**src/rtl/csa_operand_feeder.sv**
```systemverilog
// csa_operand_feeder
//
// Upstream stage for a 3-operand 4-bit carry-save adder. Collects 4-bit
// operands from a valid/ready stream into triples, drives them onto the
// adder inputs, captures the 6-bit adder result and presents it downstream
// over a second valid/ready handshake. Each captured result is also added
// into a running accumulator, which clears once the packet's last result
// is accepted.
//
// Ports
//   clk, rst                  rising-edge clock, synchronous active-high reset
//   in_data/in_valid/in_last  operand stream in; in_last marks end of packet
//   in_ready                  operand can be accepted this cycle
//   csa_x/csa_y/csa_z         operand slots driven to the adder
//   csa_sum/csa_cout          adder result {cout, sum[4:0]}
//   res_data/res_last         captured group result and end-of-packet flag
//   res_valid/res_ready       result handshake
//   acc_data                  running packet sum, including current res_data
//   acc_valid                 res_valid & res_last
//   acc_ovf                   sticky: packet sum exceeded 2^ACC_W-1
//
// State    | meaning
// ---------+---------------------------------------------------------------
// COLLECT  | accepting operands into slots x, y, z (in_ready=1)
// CAPTURE  | slots stable, adder settles, result and accumulator registered
// OUTPUT   | result presented, held until res_ready

module csa_operand_feeder #(
  parameter int ACC_W = 10
) (
  input  logic             clk,
  input  logic             rst,
  input  logic [3:0]       in_data,
  input  logic             in_valid,
  input  logic             in_last,
  output logic             in_ready,
  output logic [3:0]       csa_x,
  output logic [3:0]       csa_y,
  output logic [3:0]       csa_z,
  input  logic [4:0]       csa_sum,
  input  logic             csa_cout,
  output logic [5:0]       res_data,
  output logic             res_last,
  output logic             res_valid,
  input  logic             res_ready,
  output logic [ACC_W-1:0] acc_data,
  output logic             acc_valid,
  output logic             acc_ovf
);

  typedef enum logic [1:0] {
    COLLECT = 2'd0,
    CAPTURE = 2'd1,
    OUTPUT  = 2'd2
  } state_t;

  state_t     state;
  logic [1:0] cnt;
  logic       last_q;

  logic           accept;
  logic           closing;
  logic [5:0]     grp_res;
  logic [ACC_W:0] acc_sum;

  assign accept  = in_valid & in_ready;
  // A group closes on its third operand or on any operand flagged last.
  assign closing = accept & (in_last | (cnt == 2'd2));
  assign grp_res = {csa_cout, csa_sum};
  // One extra bit on top of the accumulator catches the wrap for acc_ovf.
  assign acc_sum = {1'b0, acc_data} + {{(ACC_W - 5){1'b0}}, grp_res};

  always_ff @(posedge clk) begin
    if (rst) begin
      state     <= COLLECT;
      cnt       <= 2'd0;
      last_q    <= 1'b0;
      in_ready  <= 1'b0;
      csa_x     <= 4'd0;
      csa_y     <= 4'd0;
      csa_z     <= 4'd0;
      res_data  <= 6'd0;
      res_last  <= 1'b0;
      res_valid <= 1'b0;
      acc_data  <= '0;
      acc_valid <= 1'b0;
      acc_ovf   <= 1'b0;
    end else begin
      case (state)
        COLLECT: begin
          // Also raises in_ready on the first cycle out of reset.
          in_ready <= ~closing;
          if (accept) begin
            case (cnt)
              2'd0:    csa_x <= in_data;
              2'd1:    csa_y <= in_data;
              default: csa_z <= in_data;
            endcase
            if (closing) begin
              last_q <= in_last;
              state  <= CAPTURE;
            end else begin
              cnt <= cnt + 2'd1;
            end
          end
        end

        CAPTURE: begin
          res_data  <= grp_res;
          res_last  <= last_q;
          res_valid <= 1'b1;
          acc_valid <= last_q;
          acc_data  <= acc_sum[ACC_W-1:0];
          if (acc_sum[ACC_W]) begin
            acc_ovf <= 1'b1;
          end
          state <= OUTPUT;
        end

        OUTPUT: begin
          if (res_ready) begin
            res_valid <= 1'b0;
            acc_valid <= 1'b0;
            res_last  <= 1'b0;
            csa_x     <= 4'd0;
            csa_y     <= 4'd0;
            csa_z     <= 4'd0;
            cnt       <= 2'd0;
            last_q    <= 1'b0;
            in_ready  <= 1'b1;
            state     <= COLLECT;
            // The packet is complete once its last result is taken.
            if (res_last) begin
              acc_data <= '0;
              acc_ovf  <= 1'b0;
            end
          end
        end

        default: begin
          state    <= COLLECT;
          cnt      <= 2'd0;
          in_ready <= 1'b0;
        end
      endcase
    end
  end

endmodule

```
**config.mk**
```make
export PLATFORM = ihp-sg13g2
export DESIGN_NAME = csa_operand_feeder
export DESIGN_NICKNAME = d
export VERILOG_FILES = /design/src/rtl/csa_operand_feeder.sv
export SDC_FILE = /design/constraint.sdc
export NUM_CORES = 1
export LEC_CHECK = 0
export BUFFER_PORTS_ARGS = -buffer_cell sg13g2_buf_4
export CAP_MARGIN = 30
export CORE_MARGIN = 20
export CORE_UTILIZATION = 50
export DETAILED_ROUTE_END_ITERATION = 10
export GPL_TIMING_DRIVEN = 0
export PLACE_DENSITY = 0.75
export SLEW_MARGIN = 20
export SYNTH_ARGS = -nofsm -noshare
export SYNTH_HDL_FRONTEND = slang
export SYNTH_SLANG_ARGS = --single-unit
```
**constraint.sdc**
```tcl
create_clock -name clk -period 1.7 [get_ports clk]
set_clock_uncertainty 0.05 [all_clocks]
set_input_delay 0.34 -clock clk [delete_from_list [all_inputs] [get_ports clk]]
set_output_delay 0.34 -clock clk [all_outputs]
set_load 0.1 [all_outputs]
```
==> results by group, run 1 <==
Detailed routing
  – DRT iter0 DRCs: 106
  – Detailed-route vias per instance: 5.42
  – Drt pass-1 iters: 4
  – Routed Antenna Nets: 0
  – DR WL Metal3: 2.89 mm
  – Max layer used: Metal4
  – Wire length on Metal2: 4.26 mm
  – Final WL: 7.32 mm
  – Residual DRC count: 0
  – Routed len/inst: 21.5 um
  – Vias: 1844
  – DR WL Metal4: 172 um

Power
  – PwrDens: 396 mW/mm^2
  – P_leak: 149 nW
  – Psw: 0.395 mW
  – Combinational share of power: 14.4%
  – Flop pwr share: 64.7%
  – Clock power frac: 20.9%
  – Sw Ratio: 20.8%
  – Maximum VDD drop: 2.88 mV
  – Internal Power: 1.51 mW

Synth
  – Yosys warnings: 1
  – Post-synthesis sequential area ratio: 49.5%
  – FF+latch count, synth: 37
  – Unique masters post-synth: 28
  – Synthesized cell area: 0.00366 mm^2
  – Syn avg cell area: 15.5 um^2
  – Cells after Synth: 236
  – Synth Flop Type: dfrbpq_1

STA
  – Headroom to the max-slew limit: 86.4%
  – Hold Slack: 253 ps
  – Slew Limit Fails: 0
  – Final clock period utilization by the worst path: 86.8%
  – Final Setup Violations: 0
  – Hold Vio Cnt, Final: 0
  – Measured slew at the worst slew-check pin: 340 ps
  – Max-fanout violation count: 0
  – Tmin final: 1480 ps
  – Fmax: 677 MHz
  – RSZ-0062 raised after global routing: no
  – Worst setup margin: 224 ps

Critical path
  – Critical Path AT: 1530 ps
  – Levels on crit path: 6
  – Critical path capture point type: flip-flop
  – Crit-path max FO: 8
  – Cell family with most CP delay: simple AND/OR/NAND/NOR gates
  – Worst path buffer plus inverter count: 0
  – R2R cell count: 6
  – Largest stage delay, worst path: 360 ps
  – Worst path cell trace: nand2b_1, o21ai_1, nor2_1, nor2_1, and3_1, o21ai_1
  – Crit-path slowest cell: o21ai_1
  – Setup slack, reg-to-reg: 220 ps
  – R2r startpoint: state[1]
  – CP startpoint kind: flip-flop
  – Req. time, crit path: 1750 ps
  – Critical path class: flip-flop to flip-flop
  – Reg-to-reg endpoint: acc_data[8]

Place
  – Post-place setup slack: -100 ps
  – IO buf count: 46
  – Placer Congestion: 0.487
  – DP HPWL: 5.92 mm

Die
  – Tap cells: 0
  – I/O pin cnt: 48
  – Initial Utilization: 54.3%
  – Die area: 0.0158 mm^2
  – Die height: 126 um
  – Row count: 21
  – Die width: 126 um
  – Core Footprint: 0.00674 mm^2

Cells and area
  – Fraction of layout cells with a size suffix above 1: 18.5%
  – Commonest cells after routing, fill and taps aside: 55 x buf_4, 37 x dfrbpq_1, 37 x tiehi, 30 x nand2_1, 23 x a21oi_1
  – P&R area growth vs syn: 31.5%
  – Fill cells: 330
  – Number of diodes: 0
  – Commonest non-fill, non-tap cell in the layout: buf_4
  – Layout Nets: 354

Clocking
  – Clock Latency Late Sink: 220 ps
  – CTS Buf Count: 9
  – Clk buf depth: 2
  – CTS clock-pin slew for the worst setup and hold paths: 40 ps
  – Total clock sinks: 37
  – Root buffer cell: buf_4
  – Hold_buf cts: 0
  – H-tree depth: 3
  – CTS tree: done

GRT
  – Vias in the first global route: 1847
  – Largest net degree at the start of global routing: 9
  – GRT Total Usage: 6.61%
  – Grt total ovfl: 0
  – First-pass GRT wire length: 11.5 mm
  – Antenna violations before repair: 0

Worst hold path
  – Worst Hold Path Cells: 2
  – Worst hold endpoint: csa_x[3]
  – HP Class: flip-flop to flip-flop
  – Hold path startpoint: csa_x[3]

Flow run
  – Max_cap viols: 0

Status
  – Status: complete, no violations
==> layout make-up <==
class | count | area, um^2 | area share, %
plain buffers | 11 | 85.3 | 1.77
clock buffers | 9 | 131 | 2.71
clock inverters | 3 | 16.3 | 0.339
inverters | 9 | 49.0 | 1.02
multi-input cells | 178 | 1710 | 35.4
flip-flops and latches | 37 | 1810 | 37.7
tie cells | 37 | 269 | 5.58
repair buffers | 56 | 744 | 15.5
==> registers in the layout, indices dropped and copies added, names as in the netlist <==
signal,count
csa_z,4
acc_ovf,1
acc_data,10
res_data,6
cnt,2
res_valid,1
last_q,1
csa_y,4
csa_x,4
acc_valid,1
state,2
in_ready,1
==> power groups by stage <==
stage          combinational, mW  sequential, mW  clock (mW)
3_5_place_dp               0.274            1.25           0
6_report                   0.275            1.23       0.397
4_1_cts                    0.275            1.23       0.407
3_3_place_gp               0.267            1.24           0
5_1_grt                    0.294            1.23       0.433
2_1_floorplan              0.103            1.33           0
==> worst register-to-register path: cells and delay by family (launching register included) <==
family / cells / stage delay [ps]
flip-flops: 1 / 190
AO/OA/AOI/OAI: 2 / 420
AND/OR/NAND/NOR: 4 / 690
==> cell families after synthesis <==
group	count (synthesis)	synth area share [%]
and+or+nand+nor	110	25.6
AOI/OAI and AO/OA	57	15.7
DFF	37	49.5
buffers and inverters	20	3.67
muxes	9	4.46
xor gates and xnor gates	2	0.793
other	1	0.198
==> synthesized netlist by cell type, types with 8 or more instances <==
| cell | count | share of area [%] |
|---|---|---|
| a21o_1 | 8 | 2.8 |
| a21oi_1 | 23 | 5.7 |
| and2_1 | 10 | 2.5 |
| buf_1 | 8 | 1.6 |
| dfrbpq_1 | 37 | 50 |
| inv_1 | 9 | 1.3 |
| mux2_1 | 9 | 4.5 |
| nand2_1 | 30 | 5.9 |
| nand2b_1 | 9 | 2.2 |
| nor2_1 | 22 | 4.4 |
| nor2b_1 | 15 | 3.7 |
| o21ai_1 | 18 | 4.5 |
==> through the flow <==
step	power, mW	util [%]	cells	instance area, um^2	setup TNS, ps
floorplan	1.44	-	272	3920	0
global placement	1.51	68.0	318	4590	0
detailed placement	1.52	69.0	327	4650	-302
CTS	1.91	71.2	339	4800	0
global route	1.96	71.3	340	4810	0
finish	1.90	71.3	340	4810	0
==> layer usage <==
metal / global-route usage [%] / up-vias
Metal5: 0 / -
Metal3: 9.40 / 32
Metal4: 0 / 0
Metal1: - / 1002
Metal2: 18.2 / 810
==> worst max path at each step <==
| stage | slack [ps] | startpoint | end |
|---|---|---|---|
| 2_1_floorplan | 30 | acc_data[0] | acc_ovf |
| 3_3_place_gp | 40 | csa_sum[0] | acc_ovf |
| 6_report | 220 | state[1] | acc_data[8] |
| 4_1_cts | 70 | acc_data[1] | acc_ovf |
| 5_1_grt | 50 | acc_data[0] | acc_ovf |
| 3_5_place_dp | -100 | csa_sum[0] | acc_ovf |
==> timing repair <==
action	4_1_cts	5_1_grt
setup endpoints to repair	0	2
resized for setup	0	1
setup buffers	0	1
Note: power is estimated with default switching activity, not from simulation.
==> run 2: changes to the inputs <==
--- a/config.mk
+++ b/config.mk
@@ -7,7 +7,7 @@
 export LEC_CHECK = 0
 export BUFFER_PORTS_ARGS = -buffer_cell sg13g2_buf_4
 export CAP_MARGIN = 30
-export CORE_MARGIN = 20
+export CORE_MARGIN = 25
 export CORE_UTILIZATION = 50
 export DETAILED_ROUTE_END_ITERATION = 10
 export GPL_TIMING_DRIVEN = 0
==> results by group, run 2 (synthesis gave the netlist of run 1 again) <==
Status
  – Status: complete, no violations

Cells and area
  – Multi-input logic area: 0.00171 mm^2
  – Final instance area: 0.00481 mm^2
  – Fill cells: 361
  – Registers with the most flip-flops: acc_data: 10 flops, res_data: 6 flops
  – Fraction of layout cells with a size suffix above 1: 18.2%
  – Commonest non-fill, non-tap cell in the layout: buf_4
  – P&R area growth vs syn: 31.4%
  – Number of diodes: 0
  – Largest reg by FF count: acc_data
  – Max reg flops: 10
  – Reg area: 0.00181 mm^2
  – Layout Cells excl Fill: 340
  – Layout Nets: 354
  – Commonest cells after routing, fill and taps aside: 55 x buf_4, 37 x dfrbpq_1, 37 x tiehi, 30 x nand2_1, 23 x a21oi_1
  – Layout Utilization: 68.1%

Detailed routing
  – DRT iter0 DRCs: 123
  – DR WL Metal4: 196 um
  – Drt pass-1 iters: 4
  – Routed len/inst: 21.5 um
  – Routed Antenna Nets: 0
  – Vias: 1811
  – DR WL Metal3: 2.99 mm
  – Wire length on Metal2: 4.10 mm
  – Residual DRC count: 0
  – Final WL: 7.30 mm
  – Detailed-route vias per instance: 5.33

Power
  – PwrDens: 395 mW/mm^2
  – Pwr Total: 1.90 mW
  – P_leak: 167 nW
  – Maximum VDD drop: 3.91 mV

Critical path
  – Critical Path AT: 1580 ps
  – Worst path cell trace: a22oi_1, o21ai_1, buf_2, a21oi_2, a221oi_1, buf_2, buf_1, nand4_1, a21oi_1
  – CP startpoint kind: flip-flop
  – Cell family with most CP delay: compound AO/OA/AOI/OAI gates
  – Worst path buffer plus inverter count: 3
  – Req. time, crit path: 1750 ps
  – Critical path capture point type: flip-flop
  – Critical path class: flip-flop to flip-flop
  – Reg-to-reg endpoint: acc_ovf
  – Crit-path slowest cell: dfrbpq_1
  – R2R cell count: 9
  – Crit-path max FO: 8
  – Setup slack, reg-to-reg: 160 ps
  – Crit path top cell by count: buf_2
  – Largest stage delay, worst path: 230 ps
  – R2r startpoint: acc_data[0]

STA
  – Tmin final: 1540 ps
  – Headroom to the max-slew limit: 84.6%
  – Final Setup Violations: 0
  – Final clock period utilization by the worst path: 90.4%
  – Hold Slack: 252 ps
  – Hold Vio Cnt, Final: 0
  – Measured slew at the worst slew-check pin: 387 ps
  – Max-fanout violation count: 0
  – Slew Limit Fails: 0
  – Fmax: 651 MHz

Clocking
  – CTS tree: done
  – Clk buf depth: 2
  – Root buffer cell: buf_4
  – H-tree depth: 3
  – Hold_buf cts: 0
  – Clock Latency Late Sink: 220 ps
  – Total clock sinks: 37
  – Post-CTS sizing: 0
  – CTS Buf Count: 9
  – CTS clock-pin slew for the worst setup and hold paths: 40 ps

GRT
  – Antenna violations before repair: 0
  – GRT Total Usage: 5.68%
  – Grt total ovfl: 0
  – Vias in the first global route: 1821
  – First-pass GRT wire length: 11.4 mm
  – Largest net degree at the start of global routing: 9

Flow run
  – Max_cap viols: 0

Die
  – Die area: 0.0184 mm^2
  – Row count: 22
  – I/O pin cnt: 48
  – Die width: 136 um
  – Core Footprint: 0.00707 mm^2
  – Tap cells: 0
  – Initial Utilization: 51.8%
  – Die height: 136 um

Worst hold path
  – HP Class: primary input to flip-flop
  – Worst hold endpoint: res_data[1]
  – Worst Hold Path Cells: 3
  – Hold path startpoint: csa_sum[1]

Place
  – IO buf count: 46
  – Cell Count Post-Placement: 327
  – Placer Congestion: 0.497
  – DP HPWL: 5.79 mm
  – Post-DP Area: 0.00465 mm^2
## run 2: changes by cell type in the layout (fill, tap and decap cells not counted)
cell | before | now
buf_1 | 16 | 17
buf_2 | 5 | 4
## run 2: what timing repair did
action / 4_1_cts / 5_1_grt
setup endpoints to repair: 0 / 5
setup buffers: 0 / 1
endpoints found under the hold margin: 0 / 0
## run 2: worst max path at each step
stage	startpoint	end	cells after the start
2_1_floorplan	acc_data[0]	acc_ovf	7
3_3_place_gp	csa_sum[0]	acc_ovf	8
3_5_place_dp	csa_sum[0]	acc_ovf	9
4_1_cts	acc_data[0]	acc_ovf	8
5_1_grt	acc_data[1]	acc_ovf	9
6_report	acc_data[0]	acc_ovf	9
## run 2: worst min-delay path, stage by stage
cell and delay (ps):
buf_4 70, nand2_1 30, a21oi_1 50
## run 2: final cells by class
| type | count | area share, % |
|---|---|---|
| sequential | 37 | 37.7 |
| multi-input combinational | 178 | 35.5 |
| timing repair buffer | 56 | 15.4 |
| tie | 37 | 5.58 |
| clock buffer | 9 | 2.72 |
| buffer | 11 | 1.77 |
| inverter | 9 | 1.02 |
| clock inverter | 3 | 0.339 |
## run 2: where the power goes
group,internal (mW),total (mW),switching (mW)
registers,1.22,1.23,0.0146
clock network,0.199,0.395,0.196
logic,0.0927,0.273,0.181
total,1.51,1.90,0.391
## run 2: per-stage QoR
step | setup TNS, ps | worst slack (ps)
floorplan | 0 | 33.1
global placement | 0 | 89.6
detailed placement | -317 | -83.6
CTS | 0 | 77.2
global route | -2.21 | -2.21
finish | 0 | 163
## run 2: metal layers
| layer | vias up | GRT usage, % | part of all wire [%] |
|---|---|---|---|
| Metal1 | 1007 | - | - |
| Metal2 | 763 | 14.9 | 56 |
| Metal3 | 39 | 8.48 | 41 |
| Metal4 | 2 | 0.0768 | 2.7 |
| Metal5 | - | 0 | 0.16 |
==> run 3: changes to the inputs <==
--- a/config.mk
+++ b/config.mk
@@ -12,6 +12,7 @@
 export DETAILED_ROUTE_END_ITERATION = 10
 export GPL_TIMING_DRIVEN = 0
 export PLACE_DENSITY = 0.75
+export REMOVE_ABC_BUFFERS = 1
 export SLEW_MARGIN = 20
 export SYNTH_ARGS = -nofsm -noshare
 export SYNTH_HDL_FRONTEND = slang
==> results by group, run 3 (synthesis gave the netlist of run 1 again) <==
Status
  – Status: complete, no violations

Critical path
  – R2R cell count: 8
  – Worst path cell trace: a22oi_1, o21ai_1, buf_1, nand2_1, a221oi_1, buf_1, nand4_1, a21oi_1
  – Crit-path slowest cell: dfrbpq_1
  – Cell family with most CP delay: compound AO/OA/AOI/OAI gates
  – Critical path capture point type: flip-flop
  – Req. time, crit path: 1740 ps
  – Critical Path AT: 1600 ps
  – CP startpoint kind: flip-flop
  – CP Launch Point: acc_data[0]
  – Crit-path max FO: 8
  – R2r startpoint: acc_data[0]
  – Setup slack, reg-to-reg: 150 ps
  – Worst path buffer plus inverter count: 2
  – Critical path class: flip-flop to flip-flop
  – Reg-to-reg endpoint: acc_ovf
  – Largest stage delay, worst path: 230 ps
  – Levels on crit path: 8
  – Crit path top cell by count: buf_1
  – CP Capture Point: acc_ovf

STA
  – Measured slew at the worst slew-check pin: 364 ps
  – Max-fanout violation count: 0
  – Worst setup margin: 147 ps
  – Slew Limit Fails: 0
  – Tmin final: 1550 ps
  – Fmax: 644 MHz
  – Final clock period utilization by the worst path: 91.3%
  – RSZ-0062 raised after global routing: no
  – Final Setup Violations: 0
  – Headroom to the max-slew limit: 85.5%
  – Hold Vio Cnt, Final: 0

Clocking
  – Clk buf depth: 2
  – CTS clock-pin slew for the worst setup and hold paths: 40 ps
  – Hold_buf cts: 0
  – CTS tree: done
  – CTS Buf Count: 9
  – H-tree depth: 3
  – Post-CTS Setup Inserts: 0
  – Post-CTS sizing: 0
  – Clock Latency Late Sink: 220 ps
  – Root buffer cell: buf_4
  – Total clock sinks: 37

Place
  – Post-place setup slack: -66.6 ps
  – IO buf count: 47
  – Placer Congestion: 0.513
  – DP HPWL: 5.70 mm

Die
  – Core Footprint: 0.00707 mm^2
  – Die area: 0.0184 mm^2
  – I/O pin cnt: 48
  – Die height: 136 um
  – Tap cells: 0
  – Die width: 136 um
  – Initial Utilization: 51.8%
  – Row count: 22

Detailed routing
  – Residual DRC count: 0
  – Detailed-route vias per instance: 5.28
  – DRT iter0 DRCs: 94
  – Final WL: 7.12 mm
  – Routed Antenna Nets: 0
  – Routed len/inst: 20.9 um
  – Drt pass-1 iters: 4
  – Vias: 1795

GRT
  – Antenna violations before repair: 0
  – Grt total ovfl: 0
  – Largest net degree at the start of global routing: 9
  – GRT Total Usage: 5.60%
  – First-pass GRT wire length: 11.2 mm
  – Vias in the first global route: 1839

Cells and area
  – Commonest cells after routing, fill and taps aside: 56 x buf_4, 37 x dfrbpq_1, 37 x tiehi, 30 x nand2_1, 23 x a21oi_1
  – Max reg flops: 10
  – Layout Utilization: 68.1%
  – Commonest non-fill, non-tap cell in the layout: buf_4
  – Fill cells: 368
  – Registers with the most flip-flops: acc_data: 10 flops, res_data: 6 flops
  – Largest reg by FF count: acc_data
  – P&R area growth vs syn: 31.4%
  – Number of diodes: 0
  – Layout Nets: 354
  – Fraction of layout cells with a size suffix above 1: 17.4%

Power
  – Maximum VDD drop: 3.38 mV
  – PwrDens: 395 mW/mm^2
  – P_leak: 166 nW

Worst hold path
  – Worst Hold Path Cells: 3
  – HP Class: primary input to flip-flop

Flow run
  – Max_cap viols: 0
==> run 3: changes by cell type in the layout (fill, tap and decap cells not counted) <==
cell	before	now
buf_2	4	0
buf_4	55	56
buf_1	17	20
==> run 3: final cells by class <==
cell class / count / area, um^2 / area share [%]
Clock buffer: 9 / 131 / 2.72
Clock inverter: 3 / 16.3 / 0.339
Inverter: 9 / 49.0 / 1.02
Multi-Input combinational cell: 178 / 1710 / 35.5
Sequential cell: 37 / 1810 / 37.7
Tie cell: 37 / 269 / 5.58
Timing Repair Buffer: 67 / 827 / 17.2
==> run 3: worst min path at each step <==
stage                   from          end  slack, ps
detailed placement  csa_z[3]     csa_z[3]        240
finish              csa_cout  res_data[5]        250
global route        csa_cout  res_data[5]        230
floorplan             last_q    acc_valid        250
global placement    csa_y[3]     csa_y[3]        240
CTS                 csa_cout  res_data[5]        240
==> run 3: metal layers <==
| layer | vias up | track usage, % | routed length (um) |
|---|---|---|---|
| Metal5 | - | 0 | 0 |
| Metal4 | 0 | 0 | 141 |
| Metal3 | 24 | 8.64 | 3070 |
| Metal2 | 769 | 14.4 | 3900 |
| Metal1 | 1002 | - | - |
==> run 3: worst min-delay path, cell delays in order <==
cell and delay [ps]:
buf_4 70, nand2_1 30, a21oi_1 50
==> run 3: per-stage QoR <==
step	instance area (um^2)	total power, mW	setup TNS (ps)	hold WS, ps	std cells
after global placement	4520	1.51	-638	239	308
after CTS	4770	1.91	0	238	335
final	4810	1.90	0	250	340
after detailed placement	4630	1.52	-228	245	323
after floorplan	3840	1.43	-613	246	261
after global routing	4810	1.97	0	231	340
==> run 3: power breakdown <==
part           switching, mW  internal (mW)
Combinational          0.179         0.0924
Sequential            0.0149           1.22
Clock                  0.198          0.199
Total                  0.392           1.51
